## config.mk

```make
export PLATFORM = ihp-sg13g2
export DESIGN_NAME = npu_output_drain_flat
export DESIGN_NICKNAME = d
export VERILOG_FILES = /design/src/rtl/npu_pkg.sv /design/src/rtl/npu_output_drain_if.sv /design/src/rtl/npu_next_pe_finder.sv /design/src/rtl/npu_output_drain.sv /design/src/flat_wrapper.sv
export SDC_FILE = /design/constraint.sdc
export NUM_CORES = 2
export LEC_CHECK = 0
export BUFFER_PORTS_ARGS = -buffer_cell sg13g2_buf_2
export CAP_MARGIN = 15
export CELL_PAD_IN_SITES_DETAIL_PLACEMENT = 1
export CELL_PAD_IN_SITES_GLOBAL_PLACEMENT = 1
export CORE_MARGIN = 20
export CORE_UTILIZATION = 45
export CTS_CLUSTER_DIAMETER = 80
export DETAILED_ROUTE_END_ITERATION = 16
export PLACE_DENSITY = 0.8
export SETUP_SLACK_MARGIN = 0.05
export SYNTH_ARGS = -nofsm -noshare
export SYNTH_HDL_FRONTEND = slang
export SYNTH_HIERARCHICAL = 1
export SYNTH_SLANG_ARGS = --single-unit
```

## constraint.sdc

```tcl
create_clock -name clk -period 1.3 [get_ports clk]
set_input_delay 0.195 -clock clk [delete_from_list [all_inputs] [get_ports clk]]
set_output_delay 0.195 -clock clk [all_outputs]
set_load 0.01 [all_outputs]
```

## src/rtl/npu_pkg.sv

```systemverilog
// Shared NPU cluster geometry, drain FSM state type and PE index helper.
// Geometry here must match the npu_top instance that feeds the drain.
package npu_pkg;
    localparam int OUTPUT_WIDTH     = 32;
    localparam int SUBARRAY_ROWS    = 4;
    localparam int PE_ARRAY_ROWS    = 2;
    localparam int PE_ARRAY_COLS    = 2;
    localparam int NUM_LARGE_ARRAYS = 2;
    localparam int NUM_PES          = NUM_LARGE_ARRAYS * PE_ARRAY_ROWS * PE_ARRAY_COLS;
    localparam int IDX_W            = (NUM_PES > 1) ? $clog2(NUM_PES) : 1;
    localparam int VEC_W            = SUBARRAY_ROWS * OUTPUT_WIDTH;

    typedef enum logic [1:0] {DRN_IDLE, DRN_STREAM, DRN_DONE} drain_state_e;

    function automatic int pe_flat_idx(input int arr, input int row, input int col);
        return (arr * PE_ARRAY_ROWS + row) * PE_ARRAY_COLS + col;
    endfunction
endpackage

```

## src/rtl/npu_output_drain_if.sv

```systemverilog
// AXI-Stream result channel: one PE result vector per beat, tuser = flat PE index.
// Master drives data/valid/last, slave drives ready.
interface npu_output_drain_if
    import npu_pkg::*;
#(
    parameter int DATA_W = VEC_W,
    parameter int USER_W = IDX_W
);
    logic [DATA_W-1:0] tdata;
    logic [USER_W-1:0] tuser;
    logic              tlast;
    logic              tvalid;
    logic              tready;

    modport master (output tdata, tuser, tlast, tvalid, input tready);
    modport slave  (input tdata, tuser, tlast, tvalid, output tready);
endinterface

```

## src/rtl/npu_next_pe_finder.sv

```systemverilog
// Finds the lowest set mask bit strictly above i_idx (or from bit 0 when i_from_start).
// Purely combinational, zero latency; no flow control.
module npu_next_pe_finder
    import npu_pkg::*;
#(
    parameter int N = NUM_PES,
    parameter int W = IDX_W
) (
    input  logic [N-1:0] i_mask,
    input  logic         i_from_start,
    input  logic [W-1:0] i_idx,
    output logic [W-1:0] o_idx,
    output logic         o_found
);
    always_comb begin
        o_idx   = '0;
        o_found = 1'b0;
        // Scan downwards so the last hit written is the lowest qualifying bit.
        for (int i = N - 1; i >= 0; i--) begin
            if (i_mask[i] && (i_from_start || (i > int'(i_idx)))) begin
                o_idx   = W'(i);
                o_found = 1'b1;
            end
        end
    end
endmodule

```

## src/rtl/npu_output_drain.sv

```systemverilog
// Snapshots cluster results on done_pulse and streams one AXIS beat per enabled PE.
// Latency: first tvalid one cycle after done_pulse; subsequent beats back-to-back.
// Backpressure: beat held stable while tready is low; clear aborts the stream.
module npu_output_drain
    import npu_pkg::*;
#(
    parameter int OUTPUT_WIDTH     = npu_pkg::OUTPUT_WIDTH,
    parameter int SUBARRAY_ROWS    = npu_pkg::SUBARRAY_ROWS,
    parameter int PE_ARRAY_ROWS    = npu_pkg::PE_ARRAY_ROWS,
    parameter int PE_ARRAY_COLS    = npu_pkg::PE_ARRAY_COLS,
    parameter int NUM_LARGE_ARRAYS = npu_pkg::NUM_LARGE_ARRAYS,
    localparam int NPE = NUM_LARGE_ARRAYS * PE_ARRAY_ROWS * PE_ARRAY_COLS,
    localparam int IW  = (NPE > 1) ? $clog2(NPE) : 1,
    localparam int VW  = SUBARRAY_ROWS * OUTPUT_WIDTH
) (
    input  logic              clk,
    input  logic              rst_n,
    input  logic              done_pulse,
    input  logic              clear,
    input  logic [NPE-1:0]    pe_mask,
    input  logic [NPE*VW-1:0] output_vectors,
    npu_output_drain_if.master m_axis,
    output logic              drain_busy,
    output logic              drain_done,
    output logic              overrun,
    output logic [15:0]       beat_count
);
    drain_state_e      r_state, w_state_nxt;
    logic [NPE*VW-1:0] r_shadow;
    logic [NPE-1:0]    r_mask;
    logic [IW-1:0]     r_idx;
    logic [15:0]       r_beat_count;
    logic              r_overrun;

    logic [IW-1:0]     w_first_idx, w_next_idx;
    logic              w_first_found, w_next_found;
    logic              w_tvalid, w_hs, w_capture;

    npu_next_pe_finder #(.N(NPE), .W(IW)) u_first_finder (
        .i_mask       (pe_mask),
        .i_from_start (1'b1),
        .i_idx        ('0),
        .o_idx        (w_first_idx),
        .o_found      (w_first_found)
    );

    npu_next_pe_finder #(.N(NPE), .W(IW)) u_next_finder (
        .i_mask       (r_mask),
        .i_from_start (1'b0),
        .i_idx        (r_idx),
        .o_idx        (w_next_idx),
        .o_found      (w_next_found)
    );

    assign w_tvalid  = (r_state == DRN_STREAM);
    assign w_hs      = w_tvalid && m_axis.tready;
    assign w_capture = (r_state == DRN_IDLE) && done_pulse && !clear;

    always_ff @(posedge clk or negedge rst_n) begin
        if (!rst_n) r_state <= DRN_IDLE;
        else        r_state <= w_state_nxt;
    end

    always_comb begin
        w_state_nxt = r_state;
        unique case (r_state)
            DRN_IDLE:   if (done_pulse) w_state_nxt = w_first_found ? DRN_STREAM : DRN_DONE;
            DRN_STREAM: if (w_hs && !w_next_found) w_state_nxt = DRN_DONE;
            DRN_DONE:   w_state_nxt = DRN_IDLE;
            default:    w_state_nxt = DRN_IDLE;
        endcase
        if (clear) w_state_nxt = DRN_IDLE;
    end

    always_ff @(posedge clk or negedge rst_n) begin
        if (!rst_n) begin
            r_shadow     <= '0;
            r_mask       <= '0;
            r_idx        <= '0;
            r_beat_count <= '0;
            r_overrun    <= 1'b0;
        end else begin
            if (clear)                                r_overrun <= 1'b0;
            else if (done_pulse && r_state != DRN_IDLE) r_overrun <= 1'b1;

            if (w_capture) begin
                r_shadow     <= output_vectors;
                r_mask       <= pe_mask;
                r_idx        <= w_first_idx;
                r_beat_count <= '0;
            end else if (w_hs && !clear) begin
                r_beat_count  <= r_beat_count + 16'd1;
                r_mask[r_idx] <= 1'b0;
                if (w_next_found) r_idx <= w_next_idx;
            end
        end
    end

    // Beat fields derive from stable state, so they cannot change during a stall.
    assign m_axis.tvalid = w_tvalid;
    assign m_axis.tdata  = w_tvalid ? r_shadow[r_idx*VW +: VW] : '0;
    assign m_axis.tuser  = w_tvalid ? r_idx : '0;
    assign m_axis.tlast  = w_tvalid && !w_next_found;

    assign drain_busy = (r_state != DRN_IDLE);
    assign drain_done = (r_state == DRN_DONE);
    assign overrun    = r_overrun;
    assign beat_count = r_beat_count;
endmodule

```

## src/flat_wrapper.sv

```systemverilog
// flat-port wrapper written by rule: the top's interface ports become plain ports
module npu_output_drain_flat import npu_pkg::*;
#(
    parameter int OUTPUT_WIDTH     = npu_pkg::OUTPUT_WIDTH,
    parameter int SUBARRAY_ROWS    = npu_pkg::SUBARRAY_ROWS,
    parameter int PE_ARRAY_ROWS    = npu_pkg::PE_ARRAY_ROWS,
    parameter int PE_ARRAY_COLS    = npu_pkg::PE_ARRAY_COLS,
    parameter int NUM_LARGE_ARRAYS = npu_pkg::NUM_LARGE_ARRAYS,
    localparam int NPE = NUM_LARGE_ARRAYS * PE_ARRAY_ROWS * PE_ARRAY_COLS,
    localparam int IW  = (NPE > 1) ? $clog2(NPE) : 1,
    localparam int VW  = SUBARRAY_ROWS * OUTPUT_WIDTH
)
  (clk, rst_n, done_pulse, clear, pe_mask, output_vectors, drain_busy, drain_done, overrun, beat_count, m_axis_tdata, m_axis_tuser, m_axis_tlast, m_axis_tvalid, m_axis_tready);
  npu_output_drain_if #(.DATA_W(VEC_W), .USER_W(IDX_W)) m_axis_i ();
  input  logic clk;
  input  logic rst_n;
  input  logic done_pulse;
  input  logic clear;
  input  logic [NPE-1:0] pe_mask;
  input  logic [NPE*VW-1:0] output_vectors;
  output logic drain_busy;
  output logic drain_done;
  output logic overrun;
  output logic [15:0] beat_count;
  output wire logic [$bits(m_axis_i.tdata)-1:0] m_axis_tdata;
  output wire logic [$bits(m_axis_i.tuser)-1:0] m_axis_tuser;
  output wire logic [$bits(m_axis_i.tlast)-1:0] m_axis_tlast;
  output wire logic [$bits(m_axis_i.tvalid)-1:0] m_axis_tvalid;
  input wire logic [$bits(m_axis_i.tready)-1:0] m_axis_tready;
  assign m_axis_tdata = m_axis_i.tdata;
  assign m_axis_tuser = m_axis_i.tuser;
  assign m_axis_tlast = m_axis_i.tlast;
  assign m_axis_tvalid = m_axis_i.tvalid;
  assign m_axis_i.tready = m_axis_tready;
  npu_output_drain #(.OUTPUT_WIDTH(OUTPUT_WIDTH), .SUBARRAY_ROWS(SUBARRAY_ROWS), .PE_ARRAY_ROWS(PE_ARRAY_ROWS), .PE_ARRAY_COLS(PE_ARRAY_COLS), .NUM_LARGE_ARRAYS(NUM_LARGE_ARRAYS)) u_core (.clk(clk), .rst_n(rst_n), .done_pulse(done_pulse), .clear(clear), .pe_mask(pe_mask), .output_vectors(output_vectors), .m_axis(m_axis_i), .drain_busy(drain_busy), .drain_done(drain_done), .overrun(overrun), .beat_count(beat_count));
endmodule
```

# After elaboration in Yosys (flattened, before gate mapping)
# Index checks and enable logic that the tools add are counted.
# op_classes
n_lt_le_gt_ge	9
add_sub_neg	1
reduce_logical	24
bitwise	2
n_shift	1
muxes	48
n_eq_ne	4
# op_table
operator	count
$shiftx A1024 B11 Y128	1
$mux W128	1
$mux W3	19
$mux W16	2
$mux W1	18
$add A16 B1 Y16 const B	1
$mux W8	2
$logic_and A1 B1 Y1	15
$gt A3 B3 Y1 const A	4
$and A8 B8 Y8	1
$mux W2	4
$not A8 Y8	1
$reduce_bool A2 Y1	4
$gt A2 B3 Y1 const A	2
$ne A3 B3 Y1 const B	2
$lt A3 B4 Y1 const B	1
$pmux W2 S2	1
$reduce_and A2 Y1	2
$demux W1 S3	1
$ge A3 B1 Y1 const B	1
$gt A1 B3 Y1 const A	1
$eq A2 B1 Y1 const B	1
$eq A2 B2 Y1 const B	1
$logic_not A1 Y1	2
$logic_not A2 Y1	1
# word_totals
out_inout_bits	152
in_bits	1037
regBits	1054

# Depth between registers and ports, before layout
# depth
depth_word	14
ltp_mapped	9
ltp_nobuf	7

# Modules after synthesis
# The synthesis kept the hierarchy.
# by_module_without_submodules
module	area_each_um2	seq_area_each_um2	cells_each	n_inst
npu_output_drain	93285.5	51634.2	4971	1
npu_next_pe_finder	402.7	0.0	43	2

# Worst setup path after synthesis
# Ideal clock, no wire load.
# synth_path
path_type	reg-to-reg
from	register u_core.r_idx[2]
to	register u_core.r_idx[0]
setup_time_ps	118
slack_ps	89
arrival_ps	1093
path_stages_with_launch	8
path_buffers	0
path_cell_list	dfrbpq_1 -> nand3b_1 -> o21ai_1 -> and3_1 -> nand4_1 -> nor2_1 -> a21oi_2 -> mux2_1
# synth_via
word_cells_on_any_way	33
cone_classes	order compare: 7; mux: 17; reduce/logical: 9
# synth_lines
element	line_no	text
start, declared	npu_output_drain.sv:31	logic [IW-1:0] r_idx;
start signal, assigned	npu_output_drain.sv:89	r_idx <= w_first_idx;
start signal, assigned	npu_output_drain.sv:94	if (w_next_found) r_idx <= w_next_idx;
$gt A3 B3 Y1	npu_next_pe_finder.sv:20	if (i_mask[i] && (i_from_start || (i > int'(i_idx)))) begin
$logic_and A1 B1 Y1	npu_next_pe_finder.sv:20	
$mux W1 (6 in series)	npu_next_pe_finder.sv:20	
$mux W1 (*)	npu_next_pe_finder.sv:20	
named net u_core.w_next_found	npu_output_drain.sv:36	logic w_first_found, w_next_found;
$reduce_bool A2 Y1 (no line) (*)	-	
$reduce_and A2 Y1 (no line) (*)	-	
# Mark *: on every way through the listed nets, which the timed path passes. The rest lies on a longest branch. The select of a mux whose other input is x is not followed.
# A chain may end at the register's enable or synchronous reset.

# Worst setup path after layout
# layout_path
from	register u_core.r_idx[0]
to	output m_axis_tdata[83]
# layout_via
elab_chain_cells	2
# layout_lines
element	line_no	text
$shiftx A1024 B11 Y128	npu_output_drain.sv:101	assign m_axis.tdata = w_tvalid ? r_shadow[r_idx*VW +: VW] : '0;
$mux W128	npu_output_drain.sv:101	
end, declared	flat_wrapper.sv:25	output wire logic [$bits(m_axis_i.tdata)-1:0] m_axis_tdata;
# Every way passes these cells.

==> metrics.txt <==
final core occ 72.2%; Max clock buf depth 4; sequential share of power 40.7%; gpl congestion 0.656; Hold Vio Cnt, Final 0; Vias 70000; Yosys reg bits 1054; top area cells in the synthesized netlist dfrbpq_1, mux2_1, o21ai_1; Clk Latency, worst-skew pair 450 ps; CP endpoint kind output port; Area Growth Syn to Fin 59.1%; Final TNS setup -126410 ps; final setup fails 794; total routed wirelength 575 mm; status finished, violations left; layout cell share with drive strength beyond 1 33.8%; first-pass GRT wire length 647 mm; Mapped Avg Cell Area 18.6 sq um; r2r startpoint u_core/r_idx[2]; DR WL/cell 68.4 microns; Critical Path RT 1110 ps; hold_sp u_core/r_shadow[526]; Clk Tree Root Cell buf_16; DRC Markers 0; htree depth 5; crit path DAT 1960 ps; largest area contributor in the netlist dfrbpq_1; WHS Path Cells 2; CP startpoint kind register; Reg clk slew, reported paths 30 ps; # nets final 9382; failing checks fanout limit, setup timing; warnings from Yosys 6; cts bufs inserted 184; Synth top area share 54.9%; FF-to-FF setup slack -410 ps; Yosys cell types 39; setup slack after layout -855 ps; Metal3 wire length 195 mm; CTS tree built; actual slew at the worst max-slew pin 507 ps; GRT Total Usage 24.2%; # clock sinks 1054; worst hold path type reg2reg; relative slew slack 79.8%; FP Rows 120; Core Area 207000 sq um; reg-to-reg endpoint u_core/r_state[1]; die width 497 microns; wire length on Metal4 135 mm; Place WS -447 ps; first-pass detailed-route iteration total 5; max-fanout violation count 1; antenna violations before repair 28; leak pwr 4310 nW; WL Metal2 241 mm; vias in the first global route 60700; VDD IR max 28.4 mV; Hold Crit Endpoint u_core/r_shadow[526]; switch share 31.1%; unrepaired setup endpoints after global routing yes; DR top layer Metal5; Seq/Total Area, Yosys 54.9%; Cells after Synth 5057; DRT antenna net count 0; Area after DPL 111000 sq um; fmax 464 MHz; Vias/cell 8.33; Final Slew Violations 0; WS Path Type reg2out; Cell Area, Synth 94100 sq um; Tapcells 0; starting density of the core 45.4%; dpl hpwl 258 mm; Final Instance Area 150000 sq um; combinational power share 34.2%; Max-Cap Viols 0; commonest cells after routing, fill and taps aside buf_2, dfrbpq_1, dlygate4sd3_1, o21ai_1, inv_1; total gr overflow 0; IO Pins 1189; Reg2Reg Depth 13; Worst Path Max Fanout 7; clock skew 36.7 ps; clock share of power 25.2%; internal cell power 96.6 mW; largest net degree at the start of global routing 17; Period Utilization, post-route 166%; ys flop type dfrbpq_1; Iter 0 DRT Violations 11400; P per Cell Area 936 nW/um^2; commonest non-fill, non-tap cell in the layout buf_2; crit path time final 2150 ps; Die Area 247000 sq um; sw power 43.5 mW; Port Buffer Count 1188; Die Ht 497 microns; worst hold margin 321 ps
==> cells in the mapped netlist (91+ instances only) <==
library cell  instances
dfrbpq_1           1054
and3_1               92
buf_8               194
mux2_1              494
a21oi_1             144
nand2_1             578
and2_1              156
o21ai_1             646
nor3_1              189
buf_2                91
nor2_1              311
inv_1               563
nor4_1              179
==> metrics by stage <==
step / cells / power (mW)
2_1_floorplan: 5090 / 69.2
3_3_place_gp: 6955 / 82.7
3_5_place_dp: 6962 / 83.7
4_1_cts: 8307 / 125
5_1_grt: 8397 / 141
6_report: 8399 / 140
==> cells by family (layout without fill, tap and decap cells) <==
group | Yosys count | count (layout) | synth area share (%)
XOR/XNOR | 7 | 7 | 0.108
multiplexers | 496 | 496 | 9.57
flip-flops | 1054 | 1054 | 54.9
buffers and inverters | 959 | 4228 | 11.2
other | 2 | 75 | 0.0154
AND/OR/NAND/NOR | 1670 | 1670 | 15.4
AO/OA/AOI/OAI | 869 | 869 | 8.81
==> power by group through the flow <==
stage	combinational (mW)	sequential [mW]	clock (mW)
after floorplan	14.7	54.5	0
after global placement	27.4	55.2	0
after detailed placement	28.2	55.5	0
after CTS	37.4	55.3	32.2
after global routing	48.2	57.1	35.6
final	47.9	57.0	35.3
==> layout make-up <==
| cell class | instances | area (sq um) |
|---|---|---|
| Antenna cell | 40 | 218 |
| Clock buffer | 193 | 8750 |
| Clock inverter | 7 | 52.6 |
| Fill cell | 11600 | 57500 |
| Inverter | 563 | 3090 |
| Multi-Input combinational cell | 3042 | 35500 |
| Sequential cell | 1054 | 51600 |
| Tie cell | 35 | 254 |
| Timing Repair Buffer | 3465 | 50200 |
==> how the worst max path moves through the flow <==
stage	from	end	depth (start not counted)
floorplan	u_core/r_idx[2]	u_core/r_idx[0]	7
global placement	u_core/r_idx[1]	m_axis_tdata[64]	9
detailed placement	u_core/r_idx[1]	m_axis_tdata[34]	10
CTS	u_core/r_idx[0]	m_axis_tdata[41]	11
global route	u_core/r_idx[0]	m_axis_tdata[83]	10
finish	u_core/r_idx[0]	m_axis_tdata[83]	10
==> state kept, by name, indices dropped and copies added, names as in the netlist <==
signal,flops
u_core/beat_count,16
u_core/overrun,1
u_core/r_idx,3
u_core/r_state,2
u_core/r_mask,8
u_core/r_shadow,1024
==> critical path, stage by stage, from the launching register on <==
cell	delay, ps
dfrbpq_2	200
buf_8	90
buf_1	70
nand3b_1	130
buf_8	150
buf_1	100
buf_8	90
o21ai_1	240
a221oi_1	140
a21oi_1	190
buf_2	150
==> layer usage <==
layer   up-vias  track usage [%]
Metal4      528             9.76
Metal3    10200             30.6
Metal5        -            0.198
Metal1    24500                -
Metal2    34800             60.2
==> what timing repair did <==
item	CTS	global route
setup endpoints to repair	632	1131
pin swaps	231	196
gates cloned	0	0
gates resized for setup	1021	360
hold buffers	1036	0
hold endpoints to repair	1036	0
setup buffers	116	77
Power figures use the tool's default switching activity.
